`config.mk`:
```
export PLATFORM = asap7
export DESIGN_NAME = single_pe_tconv_flat
export DESIGN_NICKNAME = d
export VERILOG_FILES = /design/src/rtl/single_pe_tconv_if.sv /design/src/rtl/single_pe_tconv.sv /design/src/flat_wrapper.sv
export SDC_FILE = /design/constraint.sdc
export NUM_CORES = 1
export LEC_CHECK = 0
export ABC_AREA = 1
export BUFFER_PORTS_ARGS = -buffer_cell BUFx2_ASAP7_75t_R
export CAP_MARGIN = 20
export CORE_MARGIN = 1
export CORE_UTILIZATION = 50
export CORNER = BC
export DETAILED_ROUTE_END_ITERATION = 12
export PLACE_DENSITY = 0.74
export SETUP_SLACK_MARGIN = 50.0
export SYNTH_ARGS = -nofsm -noshare
export SYNTH_HDL_FRONTEND = slang
export SYNTH_SLANG_ARGS = --single-unit
```
`constraint.sdc`:
```
# times in ps, capacitances in fF
create_clock -name clk -period 660 [get_ports clk]
set_clock_uncertainty 15 [all_clocks]
set_input_delay 66 -clock clk [delete_from_list [all_inputs] [get_ports clk]]
set_output_delay 66 -clock clk [all_outputs]
set_load 1 [all_outputs]
```
`src/rtl/single_pe_tconv_if.sv`:
```
// Operand, result and status bundle for the single-PE transposed convolution.
// The master side supplies operands and start; the slave side returns the map.
interface single_pe_tconv_if;
  logic       start;
  logic [7:0] c11, c12, c21, c22;
  logic [7:0] fil11, fil12, fil13, fil21, fil22, fil23, fil31, fil32, fil33;
  logic [7:0] x11, x12, x13, x14, x21, x22, x23, x24;
  logic [7:0] x31, x32, x33, x34, x41, x42, x43, x44;
  logic       busy;
  logic       done;

  modport master (
    output start, c11, c12, c21, c22,
           fil11, fil12, fil13, fil21, fil22, fil23, fil31, fil32, fil33,
    input  x11, x12, x13, x14, x21, x22, x23, x24,
           x31, x32, x33, x34, x41, x42, x43, x44, busy, done
  );

  modport slave (
    input  start, c11, c12, c21, c22,
           fil11, fil12, fil13, fil21, fil22, fil23, fil31, fil32, fil33,
    output x11, x12, x13, x14, x21, x22, x23, x24,
           x31, x32, x33, x34, x41, x42, x43, x44, busy, done
  );
endinterface

```
`src/rtl/single_pe_tconv.sv`:
```
// 2x2 -> 4x4 transposed convolution with a 3x3 filter on one 8-bit multiplier.
// One MAC per cycle, 36 MACs per run, results published only on the DONE edge.
module single_pe_tconv (
  input  logic               clk,
  input  logic               rst,
  single_pe_tconv_if.slave   bus
);

  typedef enum logic [1:0] {
    ST_IDLE = 2'd0,
    ST_MAC  = 2'd1,
    ST_DONE = 2'd2
  } state_e;

  state_e     state_q, state_d;
  logic [5:0] count_q, count_d;
  logic [1:0] i_q, i_d;
  logic [1:0] r_q, r_d;
  logic [1:0] s_q, s_d;
  logic [7:0] c_q   [4];
  logic [7:0] c_d   [4];
  logic [7:0] f_q   [9];
  logic [7:0] f_d   [9];
  logic [7:0] acc_q [16];
  logic [7:0] acc_d [16];
  logic [7:0] x_q   [16];
  logic [7:0] x_d   [16];
  logic       busy_q, busy_d;
  logic       done_q, done_d;

  logic [7:0] c_in_s   [4];
  logic [7:0] fil_in_s [9];
  logic [3:0] rs_s;
  logic [3:0] f_idx_s;
  logic [1:0] row_s;
  logic [1:0] col_s;
  logic [3:0] x_idx_s;
  logic [7:0] c_sel_s;
  logic [7:0] f_sel_s;
  logic [7:0] prod_s;

  assign c_in_s[0]   = bus.c11;
  assign c_in_s[1]   = bus.c12;
  assign c_in_s[2]   = bus.c21;
  assign c_in_s[3]   = bus.c22;
  assign fil_in_s[0] = bus.fil11;
  assign fil_in_s[1] = bus.fil12;
  assign fil_in_s[2] = bus.fil13;
  assign fil_in_s[3] = bus.fil21;
  assign fil_in_s[4] = bus.fil22;
  assign fil_in_s[5] = bus.fil23;
  assign fil_in_s[6] = bus.fil31;
  assign fil_in_s[7] = bus.fil32;
  assign fil_in_s[8] = bus.fil33;

  // Flipped filter: f[r][s] is the captured fil entry at flat index 8-(3r+s).
  assign rs_s    = {1'b0, r_q, 1'b0} + {2'b00, r_q} + {2'b00, s_q};
  assign f_idx_s = 4'd8 - rs_s;
  assign row_s   = {1'b0, i_q[1]} + r_q;
  assign col_s   = {1'b0, i_q[0]} + s_q;
  assign x_idx_s = {row_s, col_s};
  assign c_sel_s = c_q[i_q];
  assign f_sel_s = f_q[f_idx_s];
  assign prod_s  = c_sel_s * f_sel_s;

  assign bus.x11  = x_q[0];
  assign bus.x12  = x_q[1];
  assign bus.x13  = x_q[2];
  assign bus.x14  = x_q[3];
  assign bus.x21  = x_q[4];
  assign bus.x22  = x_q[5];
  assign bus.x23  = x_q[6];
  assign bus.x24  = x_q[7];
  assign bus.x31  = x_q[8];
  assign bus.x32  = x_q[9];
  assign bus.x33  = x_q[10];
  assign bus.x34  = x_q[11];
  assign bus.x41  = x_q[12];
  assign bus.x42  = x_q[13];
  assign bus.x43  = x_q[14];
  assign bus.x44  = x_q[15];
  assign bus.busy = busy_q;
  assign bus.done = done_q;

  // Next-state, datapath and output computation.
  always_comb begin
    state_d = state_q;
    count_d = count_q;
    i_d     = i_q;
    r_d     = r_q;
    s_d     = s_q;
    c_d     = c_q;
    f_d     = f_q;
    acc_d   = acc_q;
    x_d     = x_q;
    busy_d  = busy_q;
    done_d  = 1'b0;

    case (state_q)
      ST_IDLE: begin
        if (bus.start) begin
          state_d = ST_MAC;
          c_d     = c_in_s;
          f_d     = fil_in_s;
          for (int k = 0; k < 16; k++) begin
            acc_d[k] = 8'd0;
          end
          count_d = 6'd0;
          i_d     = 2'd0;
          r_d     = 2'd0;
          s_d     = 2'd0;
          busy_d  = 1'b1;
        end else begin
          state_d = ST_IDLE;
        end
      end

      ST_MAC: begin
        acc_d[x_idx_s] = acc_q[x_idx_s] + prod_s;
        count_d        = count_q + 6'd1;
        // Walk s fastest, then r, then source index i.
        if (s_q == 2'd2) begin
          s_d = 2'd0;
          if (r_q == 2'd2) begin
            r_d = 2'd0;
            i_d = i_q + 2'd1;
          end else begin
            r_d = r_q + 2'd1;
          end
        end else begin
          s_d = s_q + 2'd1;
        end
        if (count_q == 6'd35) begin
          state_d = ST_DONE;
        end else begin
          state_d = ST_MAC;
        end
      end

      ST_DONE: begin
        x_d     = acc_q;
        done_d  = 1'b1;
        busy_d  = 1'b0;
        state_d = ST_IDLE;
      end

      default: begin
        state_d = ST_IDLE;
        busy_d  = 1'b0;
      end
    endcase
  end

  // State and output registers.
  always_ff @(posedge clk or negedge rst) begin
    if (!rst) begin
      state_q <= ST_IDLE;
      count_q <= 6'd0;
      i_q     <= 2'd0;
      r_q     <= 2'd0;
      s_q     <= 2'd0;
      for (int k = 0; k < 4; k++) begin
        c_q[k] <= 8'd0;
      end
      for (int k = 0; k < 9; k++) begin
        f_q[k] <= 8'd0;
      end
      for (int k = 0; k < 16; k++) begin
        acc_q[k] <= 8'd0;
        x_q[k]   <= 8'd0;
      end
      busy_q  <= 1'b0;
      done_q  <= 1'b0;
    end else begin
      state_q <= state_d;
      count_q <= count_d;
      i_q     <= i_d;
      r_q     <= r_d;
      s_q     <= s_d;
      c_q     <= c_d;
      f_q     <= f_d;
      acc_q   <= acc_d;
      x_q     <= x_d;
      busy_q  <= busy_d;
      done_q  <= done_d;
    end
  end

endmodule
```
`src/flat_wrapper.sv`:
```
// flat-port wrapper written by rule: the top's interface ports become plain ports
module single_pe_tconv_flat 
  (clk, rst, bus_start, bus_c11, bus_c12, bus_c21, bus_c22, bus_fil11, bus_fil12, bus_fil13, bus_fil21, bus_fil22, bus_fil23, bus_fil31, bus_fil32, bus_fil33, bus_x11, bus_x12, bus_x13, bus_x14, bus_x21, bus_x22, bus_x23, bus_x24, bus_x31, bus_x32, bus_x33, bus_x34, bus_x41, bus_x42, bus_x43, bus_x44, bus_busy, bus_done);
  single_pe_tconv_if bus_i ();
  input  logic clk;
  input  logic rst;
  input wire logic [$bits(bus_i.start)-1:0] bus_start;
  input wire logic [$bits(bus_i.c11)-1:0] bus_c11;
  input wire logic [$bits(bus_i.c12)-1:0] bus_c12;
  input wire logic [$bits(bus_i.c21)-1:0] bus_c21;
  input wire logic [$bits(bus_i.c22)-1:0] bus_c22;
  input wire logic [$bits(bus_i.fil11)-1:0] bus_fil11;
  input wire logic [$bits(bus_i.fil12)-1:0] bus_fil12;
  input wire logic [$bits(bus_i.fil13)-1:0] bus_fil13;
  input wire logic [$bits(bus_i.fil21)-1:0] bus_fil21;
  input wire logic [$bits(bus_i.fil22)-1:0] bus_fil22;
  input wire logic [$bits(bus_i.fil23)-1:0] bus_fil23;
  input wire logic [$bits(bus_i.fil31)-1:0] bus_fil31;
  input wire logic [$bits(bus_i.fil32)-1:0] bus_fil32;
  input wire logic [$bits(bus_i.fil33)-1:0] bus_fil33;
  output wire logic [$bits(bus_i.x11)-1:0] bus_x11;
  output wire logic [$bits(bus_i.x12)-1:0] bus_x12;
  output wire logic [$bits(bus_i.x13)-1:0] bus_x13;
  output wire logic [$bits(bus_i.x14)-1:0] bus_x14;
  output wire logic [$bits(bus_i.x21)-1:0] bus_x21;
  output wire logic [$bits(bus_i.x22)-1:0] bus_x22;
  output wire logic [$bits(bus_i.x23)-1:0] bus_x23;
  output wire logic [$bits(bus_i.x24)-1:0] bus_x24;
  output wire logic [$bits(bus_i.x31)-1:0] bus_x31;
  output wire logic [$bits(bus_i.x32)-1:0] bus_x32;
  output wire logic [$bits(bus_i.x33)-1:0] bus_x33;
  output wire logic [$bits(bus_i.x34)-1:0] bus_x34;
  output wire logic [$bits(bus_i.x41)-1:0] bus_x41;
  output wire logic [$bits(bus_i.x42)-1:0] bus_x42;
  output wire logic [$bits(bus_i.x43)-1:0] bus_x43;
  output wire logic [$bits(bus_i.x44)-1:0] bus_x44;
  output wire logic [$bits(bus_i.busy)-1:0] bus_busy;
  output wire logic [$bits(bus_i.done)-1:0] bus_done;
  assign bus_i.start = bus_start;
  assign bus_i.c11 = bus_c11;
  assign bus_i.c12 = bus_c12;
  assign bus_i.c21 = bus_c21;
  assign bus_i.c22 = bus_c22;
  assign bus_i.fil11 = bus_fil11;
  assign bus_i.fil12 = bus_fil12;
  assign bus_i.fil13 = bus_fil13;
  assign bus_i.fil21 = bus_fil21;
  assign bus_i.fil22 = bus_fil22;
  assign bus_i.fil23 = bus_fil23;
  assign bus_i.fil31 = bus_fil31;
  assign bus_i.fil32 = bus_fil32;
  assign bus_i.fil33 = bus_fil33;
  assign bus_x11 = bus_i.x11;
  assign bus_x12 = bus_i.x12;
  assign bus_x13 = bus_i.x13;
  assign bus_x14 = bus_i.x14;
  assign bus_x21 = bus_i.x21;
  assign bus_x22 = bus_i.x22;
  assign bus_x23 = bus_i.x23;
  assign bus_x24 = bus_i.x24;
  assign bus_x31 = bus_i.x31;
  assign bus_x32 = bus_i.x32;
  assign bus_x33 = bus_i.x33;
  assign bus_x34 = bus_i.x34;
  assign bus_x41 = bus_i.x41;
  assign bus_x42 = bus_i.x42;
  assign bus_x43 = bus_i.x43;
  assign bus_x44 = bus_i.x44;
  assign bus_busy = bus_i.busy;
  assign bus_done = bus_i.done;
  single_pe_tconv u_core (.clk(clk), .rst(rst), .bus(bus_i));
endmodule
```
======== Word-level counts from Yosys, hierarchy flattened ========
Index checks and enable logic that the tools add are counted.
storage, ports and cells
  input port bits ......................... 107
  bits in latches ......................... 0
  memory bits (writable) .................. 0
  memories kept ........................... 0
  word-level logic and storage cells ...... 118
  ROM bits ................................ 0
  register bits ........................... 376
cells by class
  bitwise operators ....................... 4
  $lt $le $gt $ge ......................... 4
  shifts and indexed selects .............. 0
  equal/unequal tests ..................... 8
  mux-type cells .......................... 31
  add/sub/neg operators ................... 10
  divide/modulo/power cells ............... 0
  multipliers ............................. 1
  reduce and logical (&&, ||, !) cells .... 8
operators by type and width
  operator                                                              number
  128-bit case mux with 2 select lines                                  1
  128-bit bitwise mux                                                   1
  128-bit two-way mux                                                   1
  8-bit binary-select mux with 4-bit select                             2
  8-bit two-way mux                                                     7
  8-bit demux with 4-bit select                                         1
  8-bit binary-select mux with 2-bit select                             1
  2-bit case mux with 2 select lines                                    4
  2-bit two-way mux                                                     7
  6-bit case mux with 2 select lines                                    1
  5-bit greater-or-equal comparator, second input constant              2
  4-bit inverter with 5-bit output                                      2
  8-bit adder                                                           1
  8-bit by 8-bit multiplier with 8-bit output                           1
  2-bit by 1-bit adder with 2-bit output, second input constant         3
  6-bit by 1-bit adder with 6-bit output, second input constant         1
  2-bit equality test, second input constant                            3
  6-bit equality test, second input constant                            1
  6-bit two-way mux                                                     1
  2-bit AND reduction                                                   3
  5-bit by 1-bit < comparator with 1-bit output, second input constant  1
  1-bit by 2-bit adder with 2-bit output                                2
  3-bit by 2-bit adder with 4-bit output                                1
  4-bit by 2-bit adder with 4-bit output                                1
  other kinds (14)                                                      17

======== Depth between registers and ports, before layout ========
Gate-level depths: netlist of run 1.
  depth after elaboration ................. 11
  gate-level depth with buffers ........... 29

======== Worst setup path after synthesis of run 1 ========
No wires, ideal clock.
  kind .................................... register -> register
  start point ............................. reg u_core.s_q[0]
  end point ............................... reg u_core.acc_q[31] (netlist name)
  path buffers ............................ 8
  stages on the path, launching flop included .. 28
  path slack .............................. -32.7 ps
  arrival time ............................ 662.4 ps
  data required time ...................... 629.8 ps
  library setup time ...................... 15.2 ps
  cells stage by stage .................... DFFASRHQNx1 BUFx6f XOR2x2 BUFx3 BUFx2 BUFx2 BUFx2 BUFx2 BUFx2 NAND2x1 AO221x1 AO32x1 FAx1 INVx1 NAND2x2 AND3x1 FAx1 NOR2x1 FAx1 AO22x1 OAI22x1 XNOR2x2 INVx1 NAND3x1 NAND2x1 XOR2x2 BUFx6f OAI21x1
on the way
  longest elaborated chain between the ends .. 10
  elaborated cells between the ends (all ways) .. 20
  classes of those cells .................. add/sub (4); mul (1); order compare (2); mux (10); bitwise (2); reduce/logical (1)
RTL lines
  what                                                    line                    RTL
  start: declaration                                      single_pe_tconv.sv:19   logic [1:0] s_q, s_d;
  start signal: assignment                                single_pe_tconv.sv:161  s_q <= 2'd0;
  start signal: assignment                                single_pe_tconv.sv:179  s_q <= s_d;
  4-bit by 2-bit adder with 4-bit output                  single_pe_tconv.sv:57   assign rs_s = {1'b0, r_q, 1'b0} + {2'b00, r_q} + {2'b00, s_q};
  4-bit subtractor                                        single_pe_tconv.sv:58   assign f_idx_s = 4'd8 - rs_s;
  4-bit inverter with 5-bit output (not written as such)  single_pe_tconv.sv:63   assign f_sel_s = f_q[f_idx_s];
  8-bit binary-select mux with 4-bit select               single_pe_tconv.sv:63
  8-bit two-way mux (not written as such) (2 in a row)    single_pe_tconv.sv:63
  8-bit by 8-bit multiplier with 8-bit output             single_pe_tconv.sv:64   assign prod_s = c_sel_s * f_sel_s;
  8-bit adder                                             single_pe_tconv.sv:119  acc_d[x_idx_s] = acc_q[x_idx_s] + prod_s;
  128-bit bitwise mux (*)                                 single_pe_tconv.sv:119
  128-bit case mux with 2 select lines (*)                single_pe_tconv.sv:99   case (state_q)
  end signal: indexed assignment                          single_pe_tconv.sv:169  acc_q[k] <= 8'd0;
  end signal: assignment                                  single_pe_tconv.sv:182  acc_q <= acc_d;
  end: declaration                                        single_pe_tconv.sv:24   logic [7:0] acc_q [16];
Mark *: on every way between the ends. The rest lies on a longest branch, timed or not. The select of a mux whose other input is x is not followed.
A chain may end at the register's enable or synchronous reset.

======== Worst setup path in the final report of run 1 ========
  start point ............................. reg u_core.s_q[0]
  end point ............................... reg u_core.acc_q[127] (netlist name)
Same word-level chain as after synthesis.

==> metrics.md, run 1 <==
| Metric | Value |
|---|---|
| Slowest cell on crit path | `DFFASRHQNx1` |
| R2R cell count | `29` |
| Final Hold Fails | `0` |
| Largest register FFs | `128` |
| WP data required | `697 ps` |
| Unrepaired setup endpoints after global routing | `true` |
| Final Net Count | `3,146` |
| Ranking of synthesized cells by area | `DFFASRHQNx1 47%, NOR2x1 11%, AO21x1 8.7%` |
| GPL Wtd Cong | `0.582` |
| CP endpoint kind | `flip-flop` |
| #FFs+latches synth | `376` |
| Worst hold stages | `3` |
| Starting Density | `0.509` |
| Violation count after the first detailed-route iteration | `700` |
| Status | `finished, final reports clean` |
| CTS tree | `done` |
| Cell Area, Placed | `337 um^2` |
| Max-Cap Viols | `0` |
| Synth cell count leaders | `380 x NOR2x1, 376 x DFFASRHQNx1, 373 x INVx1, 303 x AO21x1, 204 x NAND2x1` |
| DRC Markers | `0` |
| Antenna Violating Nets Remaining | `0` |
| Cell variety after synth | `39` |
| DIE WIDTH | `26.6 um` |
| Core Area | `597 um^2` |
| Post-Synthesis Cells | `2,230` |
| Setup violators final | `0` |
| TritonCTS buffer count | `21` |
| DR WL/cell | `2.23 um` |
| Port Buffers | `236` |
| Hold endpoint | `u_core.f_q[22]` |
| Largest net degree at the start of global routing | `108` |
| Rows | `90` |
| I/O Pins | `237` |
| Final Max Slew Viols | `0` |
| Mapped cell area | `304 um^2` |
| Final worst-path cycle share | `0.913` |
| # diodes | `0` |
| Total global-route track usage | `0.118` |
| Vias | `22,421` |
| Post-Route WL | `7150 um` |
| Biggest regs | `u_core.acc_q: 128 flops, u_core.f_q: 72 flops, u_core.c_q: 32 flops` |
| Die Y | `26.6 um` |
| Critical path class | `reg -> reg` |
| R2r endpoint | `u_core.acc_q[127]` |
| Worst skew pair latency | `72 ps` |
| Dpl ws | `12.3 ps` |
| Slew HR | `0.245` |
| Design area | `366 um^2` |
| Leading area contributor after synthesis | `DFFASRHQNx1` |
| Via/cell ratio | `6.98` |
| Hold path startpoint | `bus_fil31[6]` |
| Vias in the first global route | `20,199` |
| Worst-path maximum fanout | `6` |
| Post-route setup slack | `57.6 ps` |
| H-tree depth | `1` |
| Reg clk slew, reported paths | `15 ps` |
| Congestion Overflow GR | `0` |
| Top reg by flops | `u_core.acc_q` |
| Tmin final | `602 ps` |
| Top-count cell post-synth | `NOR2x1` |
| Startpoint types | `flip-flop` |
| Async set-reset flop share out of synthesis | `1.00` |
| Full die area | `710 um^2` |
| Worst hold path class | `in -> reg` |
| Most common cell on crit path | `NAND2x1` |
| Share of layout cells above drive strength 1 | `0.231` |
| Synth top area share | `0.469` |
| Area grow syn2layout | `20.6%` |
| Reg2Reg Launch Point | `u_core.s_q[0]` |
| Avg Inst Size Synth | `0.136 um^2` |
| Reg2Reg Setup Slack | `58 ps` |
| DR pass1 iterations | `4` |
| CTS Buffer Depth | `3` |
| Worst endpoint data arrival time | `640 ps` |
| CTS Root Cell | `BUFx8` |
| Clock Sinks | `376` |
| Seq/Total Area, Yosys | `0.469` |
| Final setup TNS | `0 ps` |
| Wire length of the first global-routing pass | `10,900 um` |
| Crit path largest cell delay | `46 ps` |
| Synth Warn # | `1` |
| Peak Freq | `1.66 GHz` |
| Top_reg_cell synth | `DFFASRHQNx1` |
| Worst-margin pin slew | `242 ps` |
| HPWL after DPL | `5030 um` |
==> layout make-up <==
cell class              instances  area, um^2
repair buffers                517        42.0
multi-input cells            1354         135
inverters                     377        16.6
fillers                      3018         231
clock inverters                 7       0.802
clock buffers                  27        7.26
flip-flops and latches        376         143
tie cells                     376        16.4
well taps                     180        5.25
==> worst max path at each step <==
| stage | from | end | slack (ps) | cells after the start |
|---|---|---|---|---|
| 2_1_floorplan | u_core.s_q[0] | u_core.acc_q[31] | 39 | 27 |
| 3_3_place_gp | u_core.r_q[0] | u_core.acc_q[31] | 25 | 23 |
| 3_5_place_dp | u_core.r_q[0] | u_core.acc_q[31] | 12 | 23 |
| 4_1_cts | u_core.s_q[0] | u_core.acc_q[127] | 51 | 27 |
| 5_1_grt | u_core.s_q[0] | u_core.acc_q[127] | 42 | 29 |
| 6_report | u_core.s_q[0] | u_core.acc_q[127] | 58 | 29 |
==> metal layers <==
| layer | part of all wire | wire length, um | up-vias | track usage |
|---|---|---|---|---|
| M1 | - | - | 8256 | - |
| M2 | 0.34 | 2420 | 12359 | 0.280 |
| M3 | 0.52 | 3720 | 1631 | 0.255 |
| M4 | 0.11 | 819 | 175 | 0.0224 |
| M5 | 0.026 | 187 | 0 | 0.0188 |
| M6 | 0 | 0 | 0 | 0 |
| M7 | 0 | 0 | - | 0 |
==> logic make-up (layout without fill, tap and decap cells) <==
family                   Yosys count  in the layout  synth area share
adder cells (fa/ha/maj)           17             17            0.0112
XOR/XNOR                          42             43            0.0223
other                              1            376          0.000144
buffers and inverters            500            928            0.0875
AO/OA/AOI/OAI                    640            640             0.218
AND/OR/NAND/NOR                  654            654             0.192
flip-flops                       376            376             0.469
==> placed cells by master (no fill, tap or decap), types with 85 or more instances in the layout <==
master / Yosys / layout
AO32x1: 85 / 85
NAND2x1: 204 / 200
DFFASRHQNx1: 376 / 376
OAI21x1: 131 / 131
BUFx3: 7 / 88
TIEHIx1: 1 / 376
INVx1: 373 / 369
BUFx2: 104 / 397
AO21x1: 303 / 303
NOR2x1: 380 / 375
==> stage by stage <==
step / hold WS (ps) / util / instances
global placement: 23.3 / 0.564 / 2939
CTS: 0.00841 / 0.603 / 3162
floorplan: 21.9 / - / 2605
global route: 0.0499 / 0.613 / 3214
finish: 4.23 / 0.613 / 3214
detailed placement: 23.5 / 0.564 / 2939
==> worst max-delay path: cells and delay by family (launching register included) <==
| kind | cells | cell delay, ps |
|---|---|---|
| AOI/OAI and AO/OA | 4 | 57 |
| xor gates and xnor gates | 3 | 93 |
| adders and majority gates | 3 | 119 |
| buffers and inverters | 10 | 157 |
| DFF | 1 | 46 |
| and+or+nand+nor | 9 | 86 |
==> timing repair <==
action,CTS,global route
setup buffers,31,42
gates resized for setup,9,33
cloned,1,7
endpoints found under the setup margin,16,16
hold buffers,157,2
pin swaps,15,38
hold endpoints to repair,172,2
Power of run 1 is not shown: default switching activity piles up to over one toggle a cycle in this logic, so the estimate is an artifact.
==> run 2: changes to the inputs <==
--- a/config.mk
+++ b/config.mk
@@ -9,10 +9,10 @@
 export BUFFER_PORTS_ARGS = -buffer_cell BUFx2_ASAP7_75t_R
 export CAP_MARGIN = 20
 export CORE_MARGIN = 1
-export CORE_UTILIZATION = 50
+export CORE_UTILIZATION = 65
 export CORNER = BC
 export DETAILED_ROUTE_END_ITERATION = 12
-export PLACE_DENSITY = 0.74
+export PLACE_DENSITY = 0.88
 export SETUP_SLACK_MARGIN = 50.0
 export SYNTH_ARGS = -nofsm -noshare
 export SYNTH_HDL_FRONTEND = slang
==> constraint.sdc (replaced) <==
# times in ps, capacitances in fF
create_clock -name clk -period 742 [get_ports clk]
set_clock_uncertainty 15 [all_clocks]
set_input_delay 74.2 -clock clk [delete_from_list [all_inputs] [get_ports clk]]
set_output_delay 74.2 -clock clk [all_outputs]
set_load 1 [all_outputs]
==> run 2 against run 1 <==
Non-clock buffer count down 150. Maximum frequency down 10%. Flip-flop and latch count unchanged. Worst hold slack worse by 3.6 ps. Die area down 21%. Sequential share of layout area up 1.7 points. Cell count down 5.4%. Utilization up 15 points. Wire length down 4.6%. Final area down 4.3%. Register-to-register slack better by 13 ps. Critical path type unchanged. Highest routed layer unchanged.
==> metrics.md, run 2 (same netlist as run 1, synthesis figures left out) <==
| Metric | Value |
|---|---|
| Status | `finished, final reports clean` |
| DR WL/cell | `2.24 um` |
| Top reg by flops | `u_core.acc_q` |
| Final Hold Fails | `0` |
| Post-Route WL | `6820 um` |
| CTS Buffer Depth | `3` |
| Starting Density | `0.661` |
| Peak Freq | `1.49 GHz` |
| Largest register FFs | `128` |
| H-tree depth | `1` |
| Clock Sinks | `376` |
| Final worst-path cycle share | `0.905` |
| Cell Area, Placed | `334 um^2` |
| HPWL after DPL | `4810 um` |
| Rows | `79` |
| Congestion Overflow GR | `0` |
| Worst-path maximum fanout | `28` |
| Startpoint types | `flip-flop` |
| Port Buffers | `236` |
| Worst Setup SP | `u_core.s_q[0]` |
| Vias | `21,903` |
| Share of layout cells above drive strength 1 | `0.187` |
| Biggest regs | `u_core.acc_q: 128 flops, u_core.f_q: 72 flops, u_core.c_q: 32 flops` |
| CTS Root Cell | `BUFx8` |
| Via/cell ratio | `7.20` |
| DR pass1 iterations | `4` |
| Slew HR | `0.143` |
| Critical path class | `reg -> reg` |
| Design area | `351 um^2` |
| Violation count after the first detailed-route iteration | `879` |
| Antenna Violating Nets Remaining | `0` |
| Final Net Count | `2,995` |
| R2r endpoint | `u_core.acc_q[103]` |
| WP data required | `780 ps` |
| Worst hold path class | `in -> async` |
| Fillers | `2,149` |
| Final setup TNS | `0 ps` |
| Worst-margin pin slew | `274 ps` |
| Hold Slack | `0.660 ps` |
| # diodes | `0` |
| Max-Cap Viols | `0` |
| DIE WIDTH | `23.6 um` |
| Most frequent cells in the layout | `379 x NOR2x1, 376 x DFFASRHQNx1, 376 x TIEHIx1` |
| Reg2Reg Setup Slack | `71 ps` |
| Worst endpoint data arrival time | `709 ps` |
| Unrepaired setup endpoints after global routing | `false` |
| Area grow syn2layout | `15.5%` |
| Final Max Slew Viols | `0` |
| CP endpoint | `u_core.acc_q[103]` |
| I/O Pins | `237` |
| Full die area | `558 um^2` |
| Total global-route track usage | `0.144` |
| CTS tree | `done` |
| Reg clk slew, reported paths | `18 ps` |
| Commonest non-fill, non-tap cell in the layout | `NOR2x1` |
| Vias in the first global route | `19,855` |
| Core Area | `460 um^2` |
| Reg2Reg Launch Point | `u_core.s_q[0]` |
| Die Y | `23.6 um` |
| Setup violators final | `0` |
| Worst skew pair latency | `73 ps` |
| DRC Markers | `0` |
| Wire length of the first global-routing pass | `10,500 um` |
| TritonCTS buffer count | `20` |
| Tmin final | `671 ps` |
| R2R cell count | `23` |
| CP endpoint kind | `flip-flop` |
| Largest net degree at the start of global routing | `159` |
| Layout Utilization | `0.763` |
| GPL Wtd Cong | `0.619` |
-- run 2: worst max-delay path, stage by stage, from the launching register on --
cell         delay (ps)
DFFASRHQNx1          54
BUFx6f               21
NOR2x1               24
XOR2x2               40
BUFx3                40
AO21x1               25
AO21x1               16
AO21x1               16
AO21x1               18
NAND2x1              17
FAx1                 31
INVx1                12
FAx1                 39
INVx1                15
XOR2x2               29
FAx1                 61
AO22x1               33
OAI22x1              12
XNOR2x2              29
INVx1                 9
NAND3x1               9
NAND2x1               9
XOR2x2               43
OAI21x1              16
-- run 2: worst min path at each step --
| stage | to | slack [ps] | cells past startpoint |
|---|---|---|---|
| 2_1_floorplan | u_core.count_q[5] | 22 | 1 |
| 3_3_place_gp | u_core.count_q[5] | 23 | 1 |
| 6_report | u_core.bus.x12[4] | 0.7 | 1 |
| 4_1_cts | u_core.f_q[32] | 0.002 | 2 |
| 3_5_place_dp | u_core.count_q[5] | 24 | 1 |
| 5_1_grt | u_core.f_q[7] | 0.2 | 2 |
-- run 2: area by class of cell --
type	instances	area (um^2)	share of cell area
multi-input cells	1354	135	0.385
repair buffers	367	27.8	0.0793
tie cells	376	16.4	0.0469
well taps	158	4.61	0.0131
clock inverters	5	0.671	0.00191
clock buffers	27	7.10	0.0203
inverters	377	16.6	0.0473
flip-flops and latches	376	143	0.407
-- run 2: layer usage --
metal	up-vias	global-route usage	wire [um]
M1	7951	-	-
M2	11741	0.326	2010
M3	1982	0.314	3620
M4	229	0.0331	964
M5	0	0.0291	222
M6	0	0	0
M7	-	0	0
-- run 2: through the flow --
stage	instances	setup slack, ps
finish	3040	70.8
global route	3040	51.5
CTS	3007	53.5
detailed placement	2897	35.8
global placement	2897	46.5
floorplan	2605	52.7
-- run 2: repair_timing --
action                                 CTS  global route
gates resized for setup                  0             1
setup buffers                            8             4
gates cloned                             0             1
pin swaps                                1             4
setup endpoints to repair               16            16
endpoints found under the hold margin   70            28
hold buffers                            70            28
Power of run 2 is left out for the same reason.
==> run 3: changes to the inputs <==
--- a/config.mk
+++ b/config.mk
@@ -8,7 +8,7 @@
 export ABC_AREA = 1
 export BUFFER_PORTS_ARGS = -buffer_cell BUFx2_ASAP7_75t_R
 export CAP_MARGIN = 20
-export CORE_MARGIN = 1
+export CORE_MARGIN = 1.5
 export CORE_UTILIZATION = 65
 export CORNER = BC
 export DETAILED_ROUTE_END_ITERATION = 12
==> run 3 against run 2 <==
Maximum frequency decreased by 0.65%. Largest cell class unchanged. Sequential share of layout area about the same. Utilization decreased by 0.11 points. Wire length increased by 1.8%. Highest routed layer is now M7.
==> metrics.md, run 3 (same netlist as run 1, synthesis figures left out) <==
| Metric | Value |
|---|---|
| Largest register FFs | `128` |
| Biggest regs | `u_core.acc_q: 128 flops, u_core.f_q: 72 flops, u_core.c_q: 32 flops` |
| Vias | `22,017` |
| Fin cells | `3,039` |
| Largest net degree at the start of global routing | `126` |
| Routed wl M4 | `1020 um` |
| Worst hold path class | `in -> reg` |
| Startpoint types | `flip-flop` |
| I/O Pins | `237` |
| Critical path class | `reg -> reg` |
| Max-Cap Viols | `0` |
| FF+latch area | `143 um^2` |
| Reg clk slew, reported paths | `15 ps` |
| Wire length of the first global-routing pass | `10,700 um` |
| Worst skew pair latency | `71 ps` |
| Share of layout cells above drive strength 1 | `0.186` |
| Worst-margin pin slew | `252 ps` |
| Starting Density | `0.659` |
| Unrepaired setup endpoints after global routing | `false` |
| Commonest non-fill, non-tap cell in the layout | `NOR2x1` |
| DR WL/cell | `2.29 um` |
| GPL Wtd Cong | `0.604` |
| H-tree depth | `1` |
| Highest Signal Layer | `M7` |
| DRT M2 WL | `2050 um` |
| Worst endpoint data arrival time | `714 ps` |
| Total global-route track usage | `0.132` |
| Final Net Count | `2,990` |
| Tmin final | `676 ps` |
| Status | `finished, final reports clean` |
| Top reg by flops | `u_core.acc_q` |
| CTS Buffer Depth | `3` |
| Most frequent cells in the layout | `379 x NOR2x1, 376 x DFFASRHQNx1, 376 x TIEHIx1` |
| Slew HR | `0.213` |
| Worst Setup SP | `u_core.s_q[0]` |
| Vias in the first global route | `20,008` |
| Area grow syn2layout | `15.6%` |
| Full die area | `606 um^2` |
| CP endpoint | `u_core.acc_q[103]` |
| M3 wire len | `3660 um` |
| # diodes | `0` |
| Die Y | `24.6 um` |
| Via/cell ratio | `7.24` |
| WP data required | `780 ps` |
| Violation count after the first detailed-route iteration | `641` |
| Peak Freq | `1.48 GHz` |
| Clock Sinks | `376` |
| Multi-input gate area | `135 um^2` |
| Rows | `79` |
| Placed insts | `2,898` |
| HPWL after DPL | `4950 um` |
| Final worst-path cycle share | `0.910` |
| Core Area | `461 um^2` |
| CTS tree | `done` |
| Setup violators final | `0` |
| TritonCTS buffer count | `20` |
| DRC Markers | `0` |
| Post-CTS sizing | `0` |
| Final Hold Fails | `0` |
| R2r endpoint | `u_core.acc_q[103]` |
| Post-Route WL | `6950 um` |
| Reg2Reg Setup Slack | `66 ps` |
| Final setup TNS | `0 ps` |
| Congestion Overflow GR | `0` |
| Final Max Slew Viols | `0` |
| DIE WIDTH | `24.6 um` |
| Worst-path maximum fanout | `37` |
| R2R cell count | `22` |
| Reg2Reg Launch Point | `u_core.s_q[0]` |
| CTS Root Cell | `BUFx8` |
| Antenna Violating Nets Remaining | `0` |
| Port Buffers | `236` |
| DR pass1 iterations | `4` |
| Fillers | `2,151` |
| CP endpoint kind | `flip-flop` |
==> run 3: cell type report <==
class                      count  area share
sequential                   376       0.406
tap                          158      0.0131
clock buffer                  30      0.0222
clock inverter                 6     0.00220
inverter                     377      0.0472
timing repair buffer         362      0.0780
tie                          376      0.0469
multi-input combinational   1354       0.384
==> run 3: what timing repair did <==
item                                   in CTS  in global routing
setup endpoints to repair                  16                 16
setup buffers                               8                  3
hold buffers                               75                 18
cloned                                      0                  1
endpoints found under the hold margin      75                 18
pin swaps                                   1                  3
==> run 3: worst min path at each step <==
stage                                 start                 to  slack [ps]  cells after the start
final                          bus_fil23[0]     u_core.f_q[24]           2                      2
after global routing           bus_fil32[2]     u_core.f_q[10]         0.4                      2
after floorplan           u_core.count_q[5]  u_core.count_q[5]          22                      1
after global placement    u_core.count_q[5]  u_core.count_q[5]          23                      1
after detailed placement  u_core.count_q[5]  u_core.count_q[5]          24                      1
after CTS                      bus_fil11[6]     u_core.f_q[70]        0.03                      2
==> run 3: layer usage <==
metal,track usage,up-vias
M1,-,7945
M2,0.295,11764
M3,0.293,2047
M4,0.0347,251
M5,0.0239,8
M6,0.0000995,2
M7,0.000549,-
==> run 3: critical path: stages (launching register included) <==
cell         delay, ps
DFFASRHQNx1         51
BUFx3               24
XOR2x2              57
BUFx3               48
OA21x2              30
AOI22x1              8
AO21x1              21
AO21x1              18
NAND2x1             15
FAx1                33
INVx1               15
FAx1                49
XOR2x2              34
XOR2x2              27
FAx1                23
AO22x1              27
OAI22x1             11
XNOR2x2             30
INVx1                9
NAND3x1              9
NAND2x1              9
XOR2x2              42
OAI21x1             16
==> run 3: through the flow <==
stage	hold WS (ps)	utilization	cell area (um^2)	setup slack, ps
5_1_grt	0.399	0.762	351	51.6
6_report	2.50	0.762	351	66.4
4_1_cts	0.0322	0.758	349	55.4
3_5_place_dp	23.5	0.726	334	36.0
2_1_floorplan	21.9	-	320	52.7
3_3_place_gp	22.7	0.726	334	45.9
Power of run 3 is left out for the same reason.
